`src/rtl/sa_pkg.sv`:
```
// sa_pkg: definitions shared by the systolic-array datapath and its skew feeder.
//   - SA_N / SA_DW  : default array dimension and operand width
//   - sa_word_t     : operand word at the default width
//   - feeder_state_t: sequencing states of the skew feeder
//   - idx_w()       : index width helper that never returns zero
package sa_pkg;

  localparam int SA_N  = 3;
  localparam int SA_DW = 16;

  typedef logic [SA_DW-1:0] sa_word_t;

  typedef enum logic [2:0] {
    ST_IDLE  = 3'd0,
    ST_CLEAR = 3'd1,
    ST_FEED  = 3'd2,
    ST_DRAIN = 3'd3,
    ST_DONE  = 3'd4
  } feeder_state_t;

  // Width needed to index n entries; at least one bit so ports never collapse.
  function automatic int idx_w(input int n);
    return (n > 1) ? $clog2(n) : 1;
  endfunction

endpackage

```
`src/rtl/sa_skew_slice.sv`:
```
// sa_skew_slice: combinational selector for one diagonal slice of the operands.
// Ports:
//   k       in  slice index (FEED cycle number)
//   lbuf    in  left operand vector, N words
//   tbuf    in  top weight matrix, tbuf[j][e] = element e of column j
//   l_slice out lbuf[k] when k < N, else 0
//   t_slice out t_slice[j] = tbuf[j][k-j] when j <= k < j+N, else 0
module sa_skew_slice #(
  parameter int N  = 3,
  parameter int DW = 16,
  parameter int CW = 3
) (
  input  logic [CW-1:0]                k,
  input  logic [N-1:0][DW-1:0]         lbuf,
  input  logic [N-1:0][N-1:0][DW-1:0]  tbuf,
  output logic [DW-1:0]                l_slice,
  output logic [N-1:0][DW-1:0]         t_slice
);

  // OR-combine the single matching element per lane; no match leaves zero.
  always_comb begin
    l_slice = {DW{1'b0}};
    t_slice = {(N*DW){1'b0}};
    for (int e = 0; e < N; e++) begin
      l_slice = l_slice | ((int'(k) == e) ? lbuf[e] : {DW{1'b0}});
    end
    for (int j = 0; j < N; j++) begin
      for (int e = 0; e < N; e++) begin
        // column j is delayed j cycles, so slice k carries element k-j
        t_slice[j] = t_slice[j] | ((int'(k) == j + e) ? tbuf[j][e] : {DW{1'b0}});
      end
    end
  end

endmodule

```
`src/rtl/sa_skew_feeder.sv`:
```
// sa_skew_feeder: upstream stage of the NxN systolic array.
// Buffers a left vector and an NxN top matrix, then on start clears the array,
// feeds diagonally skewed slices, waits out the drain and raises read/done.
// Ports:
//   clk, reset             clock; asynchronous active-low reset
//   wr_en/wr_sel           buffer write strobe; 0 = left vector, 1 = top matrix
//   wr_row/wr_col/wr_data  matrix column j, element k, value
//   start                  begin one feed sequence (ignored while busy)
//   busy, done             status
//   sa_reset, sa_read      array clear and read enable
//   l_d_o, pe_t_o          array left input and N top inputs
// All outputs are registered from the current state, so they trail the state
// register by one cycle.
module sa_skew_feeder
  import sa_pkg::*;
#(
  parameter int N       = SA_N,
  parameter int DW      = SA_DW,
  parameter int CLR_CYC = 3,
  parameter int DRAIN   = 1
) (
  input  logic                    clk,
  input  logic                    reset,
  input  logic                    wr_en,
  input  logic                    wr_sel,
  input  logic [idx_w(N)-1:0]     wr_row,
  input  logic [idx_w(N)-1:0]     wr_col,
  input  logic [DW-1:0]           wr_data,
  input  logic                    start,
  output logic                    busy,
  output logic                    done,
  output logic                    sa_reset,
  output logic                    sa_read,
  output logic [DW-1:0]           l_d_o,
  output logic [N-1:0][DW-1:0]    pe_t_o
);

  localparam int CW = idx_w(2 * N);
  localparam logic [CW-1:0] CLR_LAST  = CW'(CLR_CYC - 1);
  localparam logic [CW-1:0] FEED_LAST = CW'(2 * N - 2);
  localparam logic [CW-1:0] DRN_LAST  = CW'((DRAIN > 0) ? DRAIN - 1 : 0);
  localparam logic [CW-1:0] CNT_ONE   = CW'(1);

  feeder_state_t               state_r, state_nxt_s;
  logic [CW-1:0]               cnt_r, cnt_nxt_s;
  logic [N-1:0][DW-1:0]        lbuf_r;
  logic [N-1:0][N-1:0][DW-1:0] tbuf_r;
  logic                        wr_ok_s;
  logic [DW-1:0]               l_slice_s;
  logic [N-1:0][DW-1:0]        t_slice_s;
  logic                        busy_nxt_s, done_nxt_s, clr_nxt_s, read_nxt_s;
  logic [DW-1:0]               l_nxt_s;
  logic [N-1:0][DW-1:0]        t_nxt_s;

  // Buffers are only writable while no sequence is using them.
  assign wr_ok_s = (state_r == ST_IDLE) || (state_r == ST_DONE);

  // Operand buffer writes; indices >= N match no entry and are dropped.
  always_ff @(posedge clk or negedge reset) begin
    if (!reset) begin
      lbuf_r <= {(N*DW){1'b0}};
      tbuf_r <= {(N*N*DW){1'b0}};
    end else if (wr_en && wr_ok_s) begin
      for (int j = 0; j < N; j++) begin
        for (int e = 0; e < N; e++) begin
          if (!wr_sel && (j == 0) && (int'(wr_col) == e)) begin
            lbuf_r[e] <= wr_data;
          end
          if (wr_sel && (int'(wr_row) == j) && (int'(wr_col) == e)) begin
            tbuf_r[j][e] <= wr_data;
          end
        end
      end
    end
  end

  // State and sequence counter register.
  always_ff @(posedge clk or negedge reset) begin
    if (!reset) begin
      state_r <= ST_IDLE;
      cnt_r   <= {CW{1'b0}};
    end else begin
      state_r <= state_nxt_s;
      cnt_r   <= cnt_nxt_s;
    end
  end

  // Next-state and counter logic; start is only honoured in IDLE and DONE.
  always_comb begin
    state_nxt_s = state_r;
    cnt_nxt_s   = cnt_r;
    case (state_r)
      ST_IDLE, ST_DONE: begin
        if (start) begin
          state_nxt_s = ST_CLEAR;
          cnt_nxt_s   = {CW{1'b0}};
        end else begin
          state_nxt_s = state_r;
        end
      end
      ST_CLEAR: begin
        if (cnt_r == CLR_LAST) begin
          state_nxt_s = ST_FEED;
          cnt_nxt_s   = {CW{1'b0}};
        end else begin
          cnt_nxt_s = cnt_r + CNT_ONE;
        end
      end
      ST_FEED: begin
        if (cnt_r == FEED_LAST) begin
          state_nxt_s = (DRAIN == 0) ? ST_DONE : ST_DRAIN;
          cnt_nxt_s   = {CW{1'b0}};
        end else begin
          cnt_nxt_s = cnt_r + CNT_ONE;
        end
      end
      ST_DRAIN: begin
        if (cnt_r == DRN_LAST) begin
          state_nxt_s = ST_DONE;
          cnt_nxt_s   = {CW{1'b0}};
        end else begin
          cnt_nxt_s = cnt_r + CNT_ONE;
        end
      end
      default: begin
        state_nxt_s = ST_IDLE;
        cnt_nxt_s   = {CW{1'b0}};
      end
    endcase
  end

  sa_skew_slice #(
    .N  (N),
    .DW (DW),
    .CW (CW)
  ) u_slice (
    .k       (cnt_r),
    .lbuf    (lbuf_r),
    .tbuf    (tbuf_r),
    .l_slice (l_slice_s),
    .t_slice (t_slice_s)
  );

  // Output values decoded from the current state; data is non-zero only in FEED.
  always_comb begin
    busy_nxt_s = 1'b0;
    done_nxt_s = 1'b0;
    clr_nxt_s  = 1'b0;
    read_nxt_s = 1'b0;
    l_nxt_s    = {DW{1'b0}};
    t_nxt_s    = {(N*DW){1'b0}};
    case (state_r)
      ST_IDLE: begin
        busy_nxt_s = 1'b0;
      end
      ST_CLEAR: begin
        busy_nxt_s = 1'b1;
        clr_nxt_s  = 1'b1;
      end
      ST_FEED: begin
        busy_nxt_s = 1'b1;
        l_nxt_s    = l_slice_s;
        t_nxt_s    = t_slice_s;
      end
      ST_DRAIN: begin
        busy_nxt_s = 1'b1;
      end
      ST_DONE: begin
        done_nxt_s = 1'b1;
        read_nxt_s = 1'b1;
      end
      default: begin
        busy_nxt_s = 1'b0;
      end
    endcase
  end

  // Output register.
  always_ff @(posedge clk or negedge reset) begin
    if (!reset) begin
      busy     <= 1'b0;
      done     <= 1'b0;
      sa_reset <= 1'b0;
      sa_read  <= 1'b0;
      l_d_o    <= {DW{1'b0}};
      pe_t_o   <= {(N*DW){1'b0}};
    end else begin
      busy     <= busy_nxt_s;
      done     <= done_nxt_s;
      sa_reset <= clr_nxt_s;
      sa_read  <= read_nxt_s;
      l_d_o    <= l_nxt_s;
      pe_t_o   <= t_nxt_s;
    end
  end

endmodule

```
`config.mk`:
```
export PLATFORM = ihp-sg13g2
export DESIGN_NAME = sa_skew_feeder
export DESIGN_NICKNAME = d
export VERILOG_FILES = /design/src/rtl/sa_pkg.sv /design/src/rtl/sa_skew_slice.sv /design/src/rtl/sa_skew_feeder.sv
export SDC_FILE = /design/constraint.sdc
export NUM_CORES = 1
export LEC_CHECK = 0
export BUFFER_PORTS_ARGS = -buffer_cell sg13g2_buf_1
export CAP_MARGIN = 20
export CORE_MARGIN = 35
export CORE_UTILIZATION = 45
export CTS_CLUSTER_DIAMETER = 40
export DETAILED_ROUTE_END_ITERATION = 8
export SYNTH_ARGS = -nofsm -noshare
export SYNTH_HDL_FRONTEND = slang
export SYNTH_HIERARCHICAL = 1
export SYNTH_SLANG_ARGS = --single-unit
```
`constraint.sdc`:
```
create_clock -name clk -period 1.2 [get_ports clk]
set_input_delay 0.06 -clock clk [delete_from_list [all_inputs] [get_ports clk]]
set_output_delay 0.06 -clock clk [all_outputs]
set_load 0.03 [all_outputs]
```
==> results.json, run 1 <==
{
  "outcome": "finished clean",
  "grt_pass1_wl_microns": 61600,
  "nWellTaps": 0,
  "cts_buffers": 63,
  "path_clk_slew_ps": 20,
  "antenna_found_initial": 0,
  "synth_top_area_frac": 0.605,
  "crit_arrival_ps": 1360,
  "fp-row-count": 57,
  "drv_fanout": 0,
  "hp-class": "in -> reg",
  "drt-pass1-iter-count": 5,
  "max_freq_ghz": 0.872,
  "fin_cells": 1257,
  "yosys_warnings": 4,
  "syn-instance-count": 938,
  "hold_viol": 0,
  "syn-cell-area_sq_mm": 0.0215,
  "p_int_uw": 27300,
  "vias_per_cell": 6.12,
  "cap_violations": 0,
  "synth_most_common_cell": "dfrbpq_1",
  "nNetsFinal": 1240,
  "ys_ff_latch": 265,
  "drtIter0Drc": 312,
  "htreeDepth": 3,
  "drive_gt1_frac": 0.167,
  "drv_slew": 0,
  "ir_drop_v": 0.0190,
  "power.share.sequential": 0.455,
  "avgSynthCellArea_sq_um": 22.9,
  "n_antenna_cell": 0,
  "cts_root_buf": "buf_8",
  "finalSetupViolCount": 0,
  "ys_types": 27,
  "grt_max_degree": 9,
  "yosysTopAreaCell": "dfrbpq_1",
  "required_ps": 1410,
  "fin_crit_sh": 0.956,
  "crit_path_max_fanout": 8,
  "grt_util_all_layers": 0.0624,
  "slowest_stage": "or3_2",
  "clk_latency_ps": 330,
  "seq_area_frac_synth": 0.605,
  "ant_nets": 0,
  "combPwrFrac": 0.175,
  "worstMarginPinSlew_ps": 308,
  "startpoint_type": "flip-flop",
  "grt_pass1_vias": 8514,
  "timing.slew.headroom": 0.877,
  "cp_cell_sequence": "nor2_2, nand3b_1, buf_1, or3_2, buf_4, mux2_1",
  "cts_sinks": 265,
  "post_drt_wl_per_cell_microns": 31.9,
  "clkPwrFrac": 0.370,
  "die_w_microns": 288,
  "tns_ps": 0,
  "finClkSkew_ps": 9.63,
  "power.density_mw_per_mm2": 1260,
  "switching_share": 0.204,
  "critPathMaxStageDelay_ps": 210,
  "cts_buffer_depth": 3,
  "cp-end-kind": "flip-flop",
  "core_region_area_sq_mm": 0.0470,
  "hpwl_microns": 29700,
  "drc_errors": 0,
  "start_util": 0.457,
  "ios": 93,
  "synth_commonest_cells": "dfrbpq_1 (265), mux2_1 (224), a21oi_1 (86)",
  "num-fill-cells": 2278,
  "gp_congestion": 0.512,
  "final_area_sq_mm": 0.0272,
  "ys_top_cells_by_area": "dfrbpq_1 (60%), mux2_1 (19%), a21oi_1 (3.6%), and2_1 (2.8%), nand3b_1 (2.0%)",
  "netSwitchingPower_uw": 7000,
  "dp_cells": 1132,
  "grt_setup_unrepaired": "true",
  "fin_crit_ps": 1150,
  "path_class": "reg -> reg",
  "cts_tree": "built",
  "leakage_uw": 1.49,
  "post_dp_cell_area_sq_mm": 0.0233,
  "synth_top_flop_cell": "dfrbpq_1",
  "port_buffers": 92,
  "syn2layout_area_growth_pct": 26.7,
  "grt.overflow.total": 0,
  "drt_wl_total_microns": 40200,
  "syn-num-nets": 963,
  "die_h_microns": 288,
  "vias": 7698,
  "dieArea_sq_mm": 0.0832
}
[worst max-delay path, delay by kind of cell (launching register included)]
kind          cells  cell delay, ps
flops             1             190
simple gates      3             440
mux               1             150
buf+inv           2             240
[metrics by stage]
step | power [uW] | utilization | worst slack, ps | hold slack [ps]
4_1_cts | 34400 | 0.577 | 10.9 | 11.6
5_1_grt | 35500 | 0.579 | -13.5 | 6.66
3_3_place_gp | 21500 | 0.495 | 74.7 | 307
6_report | 34300 | 0.579 | 53.2 | 39.0
2_1_floorplan | 19600 | - | 146 | 157
3_5_place_dp | 21600 | 0.495 | 21.4 | 308
[timing repair]
action / in CTS / in global routing
setup endpoints to repair: 0 / 70
hold endpoints to repair: 33 / 0
hold buffers: 12 / 0
gates resized for setup: 0 / 15
setup buffers: 0 / 6
[state kept, by name, summed over array words and instances, names as in the netlist]
name and cells:
sa_read 1, busy 1, sa_reset 1, state_r 3, pe_t_o 48, cnt_r 3
tbuf_r 144, l_d_o 16, lbuf_r 48
[logic make-up after synthesis]
kind of cell           Yosys count  synth area share
flip-flops                     265             0.605
AND/OR/NAND/NOR                227             0.102
multiplexers                   224             0.189
AO/OA/AOI/OAI                  127            0.0556
buffers and inverters           95            0.0487
[layout by cell type (no fill, tap or decap), types with 10 or more instances in the layout]
| cell | instances |
|---|---|
| o21ai_1 | 21 |
| buf_8 | 60 |
| nor2_1 | 10 |
| and2_1 | 66 |
| mux2_1 | 224 |
| a21oi_1 | 86 |
| dlygate4sd3_1 | 12 |
| nor2b_1 | 19 |
| a22oi_1 | 17 |
| buf_1 | 189 |
| dfrbpq_1 | 265 |
| buf_2 | 45 |
| nand2b_1 | 38 |
| nand3b_1 | 34 |
| nand3_1 | 19 |
| inv_1 | 13 |
| buf_16 | 64 |
| or2_1 | 16 |
| buf_4 | 20 |
[final cells by class]
cell class / instances / area [sq um] / area share
inverter: 5 / 27.2 / 0.00100
multi-input combinational: 578 / 7470 / 0.274
clock buffer: 88 / 3470 / 0.128
timing repair buffer: 302 / 3120 / 0.114
sequential: 265 / 13000 / 0.477
clock inverter: 19 / 149 / 0.00547
[routing by layer]
layer / wire length, microns / GRT usage / up-vias
Metal5: 0 / 0 / -
Metal4: 311 / 0 / 0
Metal3: 19000 / 0.107 / 43
Metal2: 20800 / 0.147 / 3595
Metal1: - / - / 4060
[worst paths after layout]
path / from / end / slack (ps) / cells past startpoint
min in group asynchronous: reset / tbuf_r[118]$_DFFE_PN0P_ / 270 / 2
max in group asynchronous: reset / pe_t_o[20]$_DFF_PN0_ / 560 / 4
setup reg to reg: state_r[1]$_DFFE_PN0P_ / lbuf_r[12]$_DFFE_PN0P_ / 50 / 6
hold reg to reg: tbuf_r[48]$_DFFE_PN0P_ / tbuf_r[48]$_DFFE_PN0P_ / 310 / 1
setup / recovery: state_r[1]$_DFFE_PN0P_ / lbuf_r[12]$_DFFE_PN0P_ / 50 / 6
hold / removal: wr_data[10] / lbuf_r[26]$_DFFE_PN0P_ / 40 / 2
[power groups by stage]
stage               clock network (uW)  registers, uW  logic [uW]
CTS                              12800          15600        5950
detailed placement                   0          15700        5890
floorplan                            0          15600        3930
finish                           12700          15600        6010
global route                     13100          15800        6580
global placement                     0          15700        5810
Note: power is estimated with default switching activity, not from simulation.
==> run 2, diff against run 1 <==
--- a/config.mk
+++ b/config.mk
@@ -11,6 +11,7 @@
 export CORE_UTILIZATION = 45
 export CTS_CLUSTER_DIAMETER = 40
 export DETAILED_ROUTE_END_ITERATION = 8
+export SETUP_SLACK_MARGIN = 0.15
 export SYNTH_ARGS = -nofsm -noshare
 export SYNTH_HDL_FRONTEND = slang
 export SYNTH_HIERARCHICAL = 1
==> results.json, run 2 (synthesized netlist as in run 1, its figures left out) <==
{
  "utilization": 0.606,
  "power.density_mw_per_mm2": 1200,
  "final_area_sq_mm": 0.0284,
  "cts_sinks": 265,
  "grt_max_degree": 9,
  "wl_metal3_microns": 19100,
  "fin_crit_sh": 0.941,
  "start_util": 0.457,
  "fp-row-count": 57,
  "required_ps": 1400,
  "cts_root_buf": "buf_8",
  "finalSetupViolCount": 0,
  "hpwl_microns": 29800,
  "hp-class": "in -> reg",
  "routed-wl-metal4_microns": 627,
  "n_antenna_cell": 0,
  "mostFrequentLayoutCells": "dfrbpq_1 (261), mux2_1 (224), buf_1 (184)",
  "vias": 7892,
  "path_class": "reg -> reg",
  "htreeDepth": 3,
  "cp-end-kind": "flip-flop",
  "core_region_area_sq_mm": 0.0470,
  "wl_metal2_microns": 21700,
  "gp_congestion": 0.516,
  "finClkSkew_ps": 10.8,
  "vias_per_cell": 6.07,
  "power.share.sequential": 0.457,
  "combPwrFrac": 0.195,
  "cts_buffer_depth": 3,
  "drv_fanout": 0,
  "largest_reg_flops": 144,
  "startpoint_type": "flip-flop",
  "dp_cells": 1140,
  "drv_slew": 0,
  "post_dp_cell_area_sq_mm": 0.0234,
  "biggestRegsByFlops": "tbuf_r: 144 flops, lbuf_r: 48 flops, pe_t_o: 48 flops",
  "outcome": "finished clean",
  "ir_drop_v": 0.0146,
  "die_w_microns": 288,
  "path_clk_slew_ps": 30,
  "cts_buffers": 58,
  "fin_crit_ps": 1130,
  "nWellTaps": 0,
  "grt_pass1_vias": 8577,
  "cap_violations": 0,
  "max_freq_ghz": 0.886,
  "regMostFlops": "tbuf_r",
  "cts_tree": "built",
  "netSwitchingPower_uw": 7130,
  "switching_share": 0.208,
  "drive_gt1_frac": 0.212,
  "drt_wl_total_microns": 41500,
  "fin_cells": 1300,
  "drt-pass1-iter-count": 4,
  "post_drt_wl_per_cell_microns": 31.9,
  "hold-worst-slack_ps": 21.2,
  "port_buffers": 92,
  "num-fill-cells": 2153,
  "grt_pass1_wl_microns": 61900,
  "syn2layout_area_growth_pct": 32.5,
  "nNetsFinal": 1280,
  "crit_path_max_fanout": 6,
  "tns_ps": 0,
  "crit_arrival_ps": 1330,
  "final_common_cell": "dfrbpq_1",
  "drtIter0Drc": 257,
  "die_h_microns": 288,
  "timing.slew.headroom": 0.890,
  "top_layer_used": "Metal5",
  "p_int_uw": 27100,
  "ant_nets": 0,
  "dieArea_sq_mm": 0.0832,
  "leakage_uw": 1.45,
  "ios": 93,
  "antenna_found_initial": 0,
  "drc_errors": 0,
  "grt.overflow.total": 0,
  "worstMarginPinSlew_ps": 276,
  "grt_util_all_layers": 0.0627,
  "clk_latency_ps": 330,
  "hold_viol": 0,
  "grt_setup_unrepaired": "true",
  "clkPwrFrac": 0.349
}
## run 2: cell count changes in the layout (fill, tap and decap cells not counted), moves of 3 or more
| cell | change |
|---|---|
| buf_2 | +13 |
| buf_1 | -5 |
| nor3_1 | -3 |
| buf_16 | +14 |
| buf_4 | -8 |
| a21oi_1 | -3 |
| inv_2 | +11 |
| inv_1 | -4 |
| a21oi_2 | +3 |
| dfrbpq_2 | +4 |
| nor3_2 | +3 |
| dfrbpq_1 | -4 |
| buf_8 | +22 |
## run 2: critical path, cell delays in order (launching register included)
cell	delay (ps)
dfrbpq_2	190
buf_8	80
nor4_2	200
nand3b_1	170
buf_8	140
buf_1	80
mux2_1	140
## run 2: final cells by class
cell class | instances | area (sq um) | area share
Timing Repair Buffer | 347 | 4510 | 0.159
Clock inverter | 26 | 207 | 0.00727
Clock buffer | 79 | 3190 | 0.112
Sequential cell | 265 | 13000 | 0.457
Multi-Input combinational cell | 578 | 7510 | 0.264
Inverter | 5 | 27.2 | 0.000957
## run 2: through the flow
stage | setup WS (ps) | power (uW)
floorplan | 159 | 19600
global placement | -0.0743 | 21500
detailed placement | 3.17 | 21600
CTS | 90.6 | 33800
global route | 16.4 | 35400
finish | 70.9 | 34200
## run 2: final timing paths
check / slack [ps] / cells past startpoint / start / end
worst min register to register: 310 / 1 / tbuf_r[58]$_DFFE_PN0P_ / tbuf_r[58]$_DFFE_PN0P_
worst max register to register: 70 / 6 / state_r[1]$_DFFE_PN0P_ / lbuf_r[20]$_DFFE_PN0P_
worst max-delay path: 70 / 6 / state_r[1]$_DFFE_PN0P_ / lbuf_r[20]$_DFFE_PN0P_
max in group asynchronous: 680 / 4 / reset / pe_t_o[6]$_DFF_PN0_
min in group asynchronous: 90 / 1 / reset / tbuf_r[47]$_DFFE_PN0P_
worst min-delay path: 20 / 2 / wr_data[1] / tbuf_r[129]$_DFFE_PN0P_
## run 2: per-layer routing
layer   vias up  GRT usage
Metal1     4150          -
Metal2     3636      0.148
Metal3       98      0.107
Metal4        8   0.000453
Metal5        -          0
## run 2: timing repair
item / 4_1_cts / 5_1_grt
pin swaps: 10 / 8
resized for setup: 49 / 78
endpoints found under the hold margin: 26 / 2
hold buffers: 10 / 2
setup endpoints to repair: 238 / 236
setup buffers: 21 / 22
## run 2: power groups by stage
| stage | clock network (uW) | logic, uW | registers (uW) |
|---|---|---|---|
| after floorplan | 0 | 3930 | 15600 |
| after global placement | 0 | 5790 | 15700 |
| after detailed placement | 0 | 5870 | 15700 |
| after CTS | 12000 | 6130 | 15600 |
| after global routing | 12300 | 7230 | 15800 |
| final | 11900 | 6670 | 15600 |
==> run 3, diff against run 2 <==
--- a/config.mk
+++ b/config.mk
@@ -11,6 +11,8 @@
 export CORE_UTILIZATION = 45
 export CTS_CLUSTER_DIAMETER = 40
 export DETAILED_ROUTE_END_ITERATION = 8
+export GPL_TIMING_DRIVEN = 1
+export RECOVER_POWER = 50
 export SETUP_SLACK_MARGIN = 0.15
 export SYNTH_ARGS = -nofsm -noshare
 export SYNTH_HDL_FRONTEND = slang
==> results.json, run 3 (synthesized netlist as in run 1, its figures left out) <==
{
  "nWellTaps": 0,
  "cp_cell_sequence": "buf_8, nor4_2, nand3b_1, buf_8, buf_16, mux2_1",
  "final_area_sq_mm": 0.0282,
  "drc_errors": 0,
  "power.density_mw_per_mm2": 1210,
  "antenna_found_initial": 0,
  "r2r_start": "state_r[1]$_DFFE_PN0P_",
  "grt_max_degree": 9,
  "ios": 93,
  "critPathMaxStageDelay_ps": 200,
  "slowest_stage": "nor4_2",
  "ir_drop_v": 0.0171,
  "gp_congestion": 0.516,
  "finClkSkew_ps": 9.67,
  "grt.overflow.total": 0,
  "cp-end-kind": "flip-flop",
  "reg2reg_to": "lbuf_r[30]$_DFFE_PN0P_",
  "cts_root_buf": "buf_8",
  "port_buffers": 92,
  "dieArea_sq_mm": 0.0832,
  "biggestRegsByFlops": "tbuf_r: 144 flops, lbuf_r: 48 flops, pe_t_o: 48 flops",
  "startpoint_type": "flip-flop",
  "path_class": "reg -> reg",
  "hp-class": "in -> reg",
  "drt_wl_total_microns": 41400,
  "grt_pass1_wl_microns": 61900,
  "drv_fanout": 0,
  "nNetsFinal": 1280,
  "hold-worst-slack_ps": 19.9,
  "final_common_cell": "dfrbpq_1",
  "post_dp_cell_area_sq_mm": 0.0234,
  "vias_per_cell": 6.08,
  "largest_reg_flops": 144,
  "post_drt_wl_per_cell_microns": 31.8,
  "htreeDepth": 3,
  "crit_arrival_ps": 1330,
  "die_w_microns": 288,
  "cp-startpoint": "state_r[1]$_DFFE_PN0P_",
  "syn2layout_area_growth_pct": 31.1,
  "grt_setup_unrepaired": "true",
  "hpwl_microns": 29800,
  "cap_violations": 0,
  "crit_path_max_fanout": 8,
  "fin_crit_sh": 0.941,
  "drtIter0Drc": 260,
  "fin_crit_ps": 1130,
  "post-place-ws_ps": 3.17,
  "wl_metal3_microns": 19100,
  "cts_tree": "built",
  "cts_sinks": 265,
  "clk_latency_ps": 330,
  "setup_slack_ps": 71.4,
  "grt_util_all_layers": 0.0627,
  "crit_family": "simple AND/OR/NAND/NOR gates",
  "r2r_slack_ps": 70,
  "finalSetupViolCount": 0,
  "vias": 7907,
  "tns_ps": 0,
  "worst-path-buf-inv": 3,
  "max_freq_ghz": 0.886,
  "outcome": "finished clean",
  "path_clk_slew_ps": 20,
  "n_antenna_cell": 0,
  "hold_viol": 0,
  "leakage_uw": 1.46,
  "regMostFlops": "tbuf_r",
  "crit_end": "lbuf_r[30]$_DFFE_PN0P_",
  "fp-row-count": 57,
  "path_depth": 6,
  "critPathMostFrequentCell": "buf_8",
  "timing.slew.headroom": 0.891,
  "wl_metal2_microns": 21700,
  "top_layer_used": "Metal5",
  "routed-wl-metal4_microns": 505,
  "drv_slew": 0,
  "worstMarginPinSlew_ps": 273,
  "reg2reg_depth": 6,
  "drive_gt1_frac": 0.185,
  "start_util": 0.457,
  "required_ps": 1400,
  "num-fill-cells": 2185,
  "cts_buffers": 58,
  "ant_nets": 0,
  "grt_pass1_vias": 8577,
  "core_region_area_sq_mm": 0.0470,
  "mostFrequentLayoutCells": "dfrbpq_1 (261), mux2_1 (224), buf_1 (219)",
  "total_power_uw": 34200,
  "drt-pass1-iter-count": 4,
  "cts_buffer_depth": 3,
  "die_h_microns": 288
}
## run 3: area by class of cell
| class | count | area, sq um | area share |
|---|---|---|---|
| clock buffers | 79 | 3190 | 0.113 |
| clock inverters | 26 | 207 | 0.00735 |
| inverters | 5 | 27.2 | 0.000967 |
| multi-input cells | 578 | 7510 | 0.267 |
| flip-flops and latches | 265 | 13000 | 0.461 |
| repair buffers | 347 | 4220 | 0.150 |
## run 3: worst min path at each step
| stage | cells after the start | startpoint | slack [ps] | endpoint |
|---|---|---|---|---|
| 3_3_place_gp | 3 | start | 300 | state_r[2]$_DFFE_PN0P_ |
| 2_1_floorplan | 0 | reset | 160 | busy$_DFF_PN0_ |
| 6_report | 2 | wr_data[1] | 20 | tbuf_r[129]$_DFFE_PN0P_ |
| 5_1_grt | 2 | wr_data[1] | 4 | tbuf_r[129]$_DFFE_PN0P_ |
| 3_5_place_dp | 1 | tbuf_r[54]$_DFFE_PN0P_ | 310 | tbuf_r[54]$_DFFE_PN0P_ |
| 4_1_cts | 2 | wr_data[1] | 0.1 | tbuf_r[129]$_DFFE_PN0P_ |
## run 3: what timing repair did
action	4_1_cts	5_1_grt
hold buffers	10	2
resized for setup	49	78
pin swaps	10	8
endpoints found under the setup margin	238	236
setup buffers	21	22
endpoints found under the hold margin	26	2
## run 3: stage by stage
step                      instances   util
after floorplan                 938      -
after global placement         1140  0.498
after detailed placement       1140  0.498
after CTS                      1276  0.585
after global routing           1300  0.600
final                          1300  0.600
## run 3: per-layer routing
layer   vias to the layer above  track usage
Metal2                     3640        0.148
Metal4                        6     0.000453
Metal5                        -            0
Metal1                     4152            -
Metal3                      109        0.107
## run 3: worst reg2reg max path: cells and delay by family, from the launching register on
| kind | cells | stage delay [ps] |
|---|---|---|
| buf+inv | 3 | 310 |
| mux | 1 | 130 |
| simple gates | 2 | 370 |
| flops | 1 | 190 |
## run 3: power by group
group	total [uW]	switching, uW	internal (uW)
sequential	15600	725	14900
combinational	6610	3000	3610
clock	11900	3390	8540
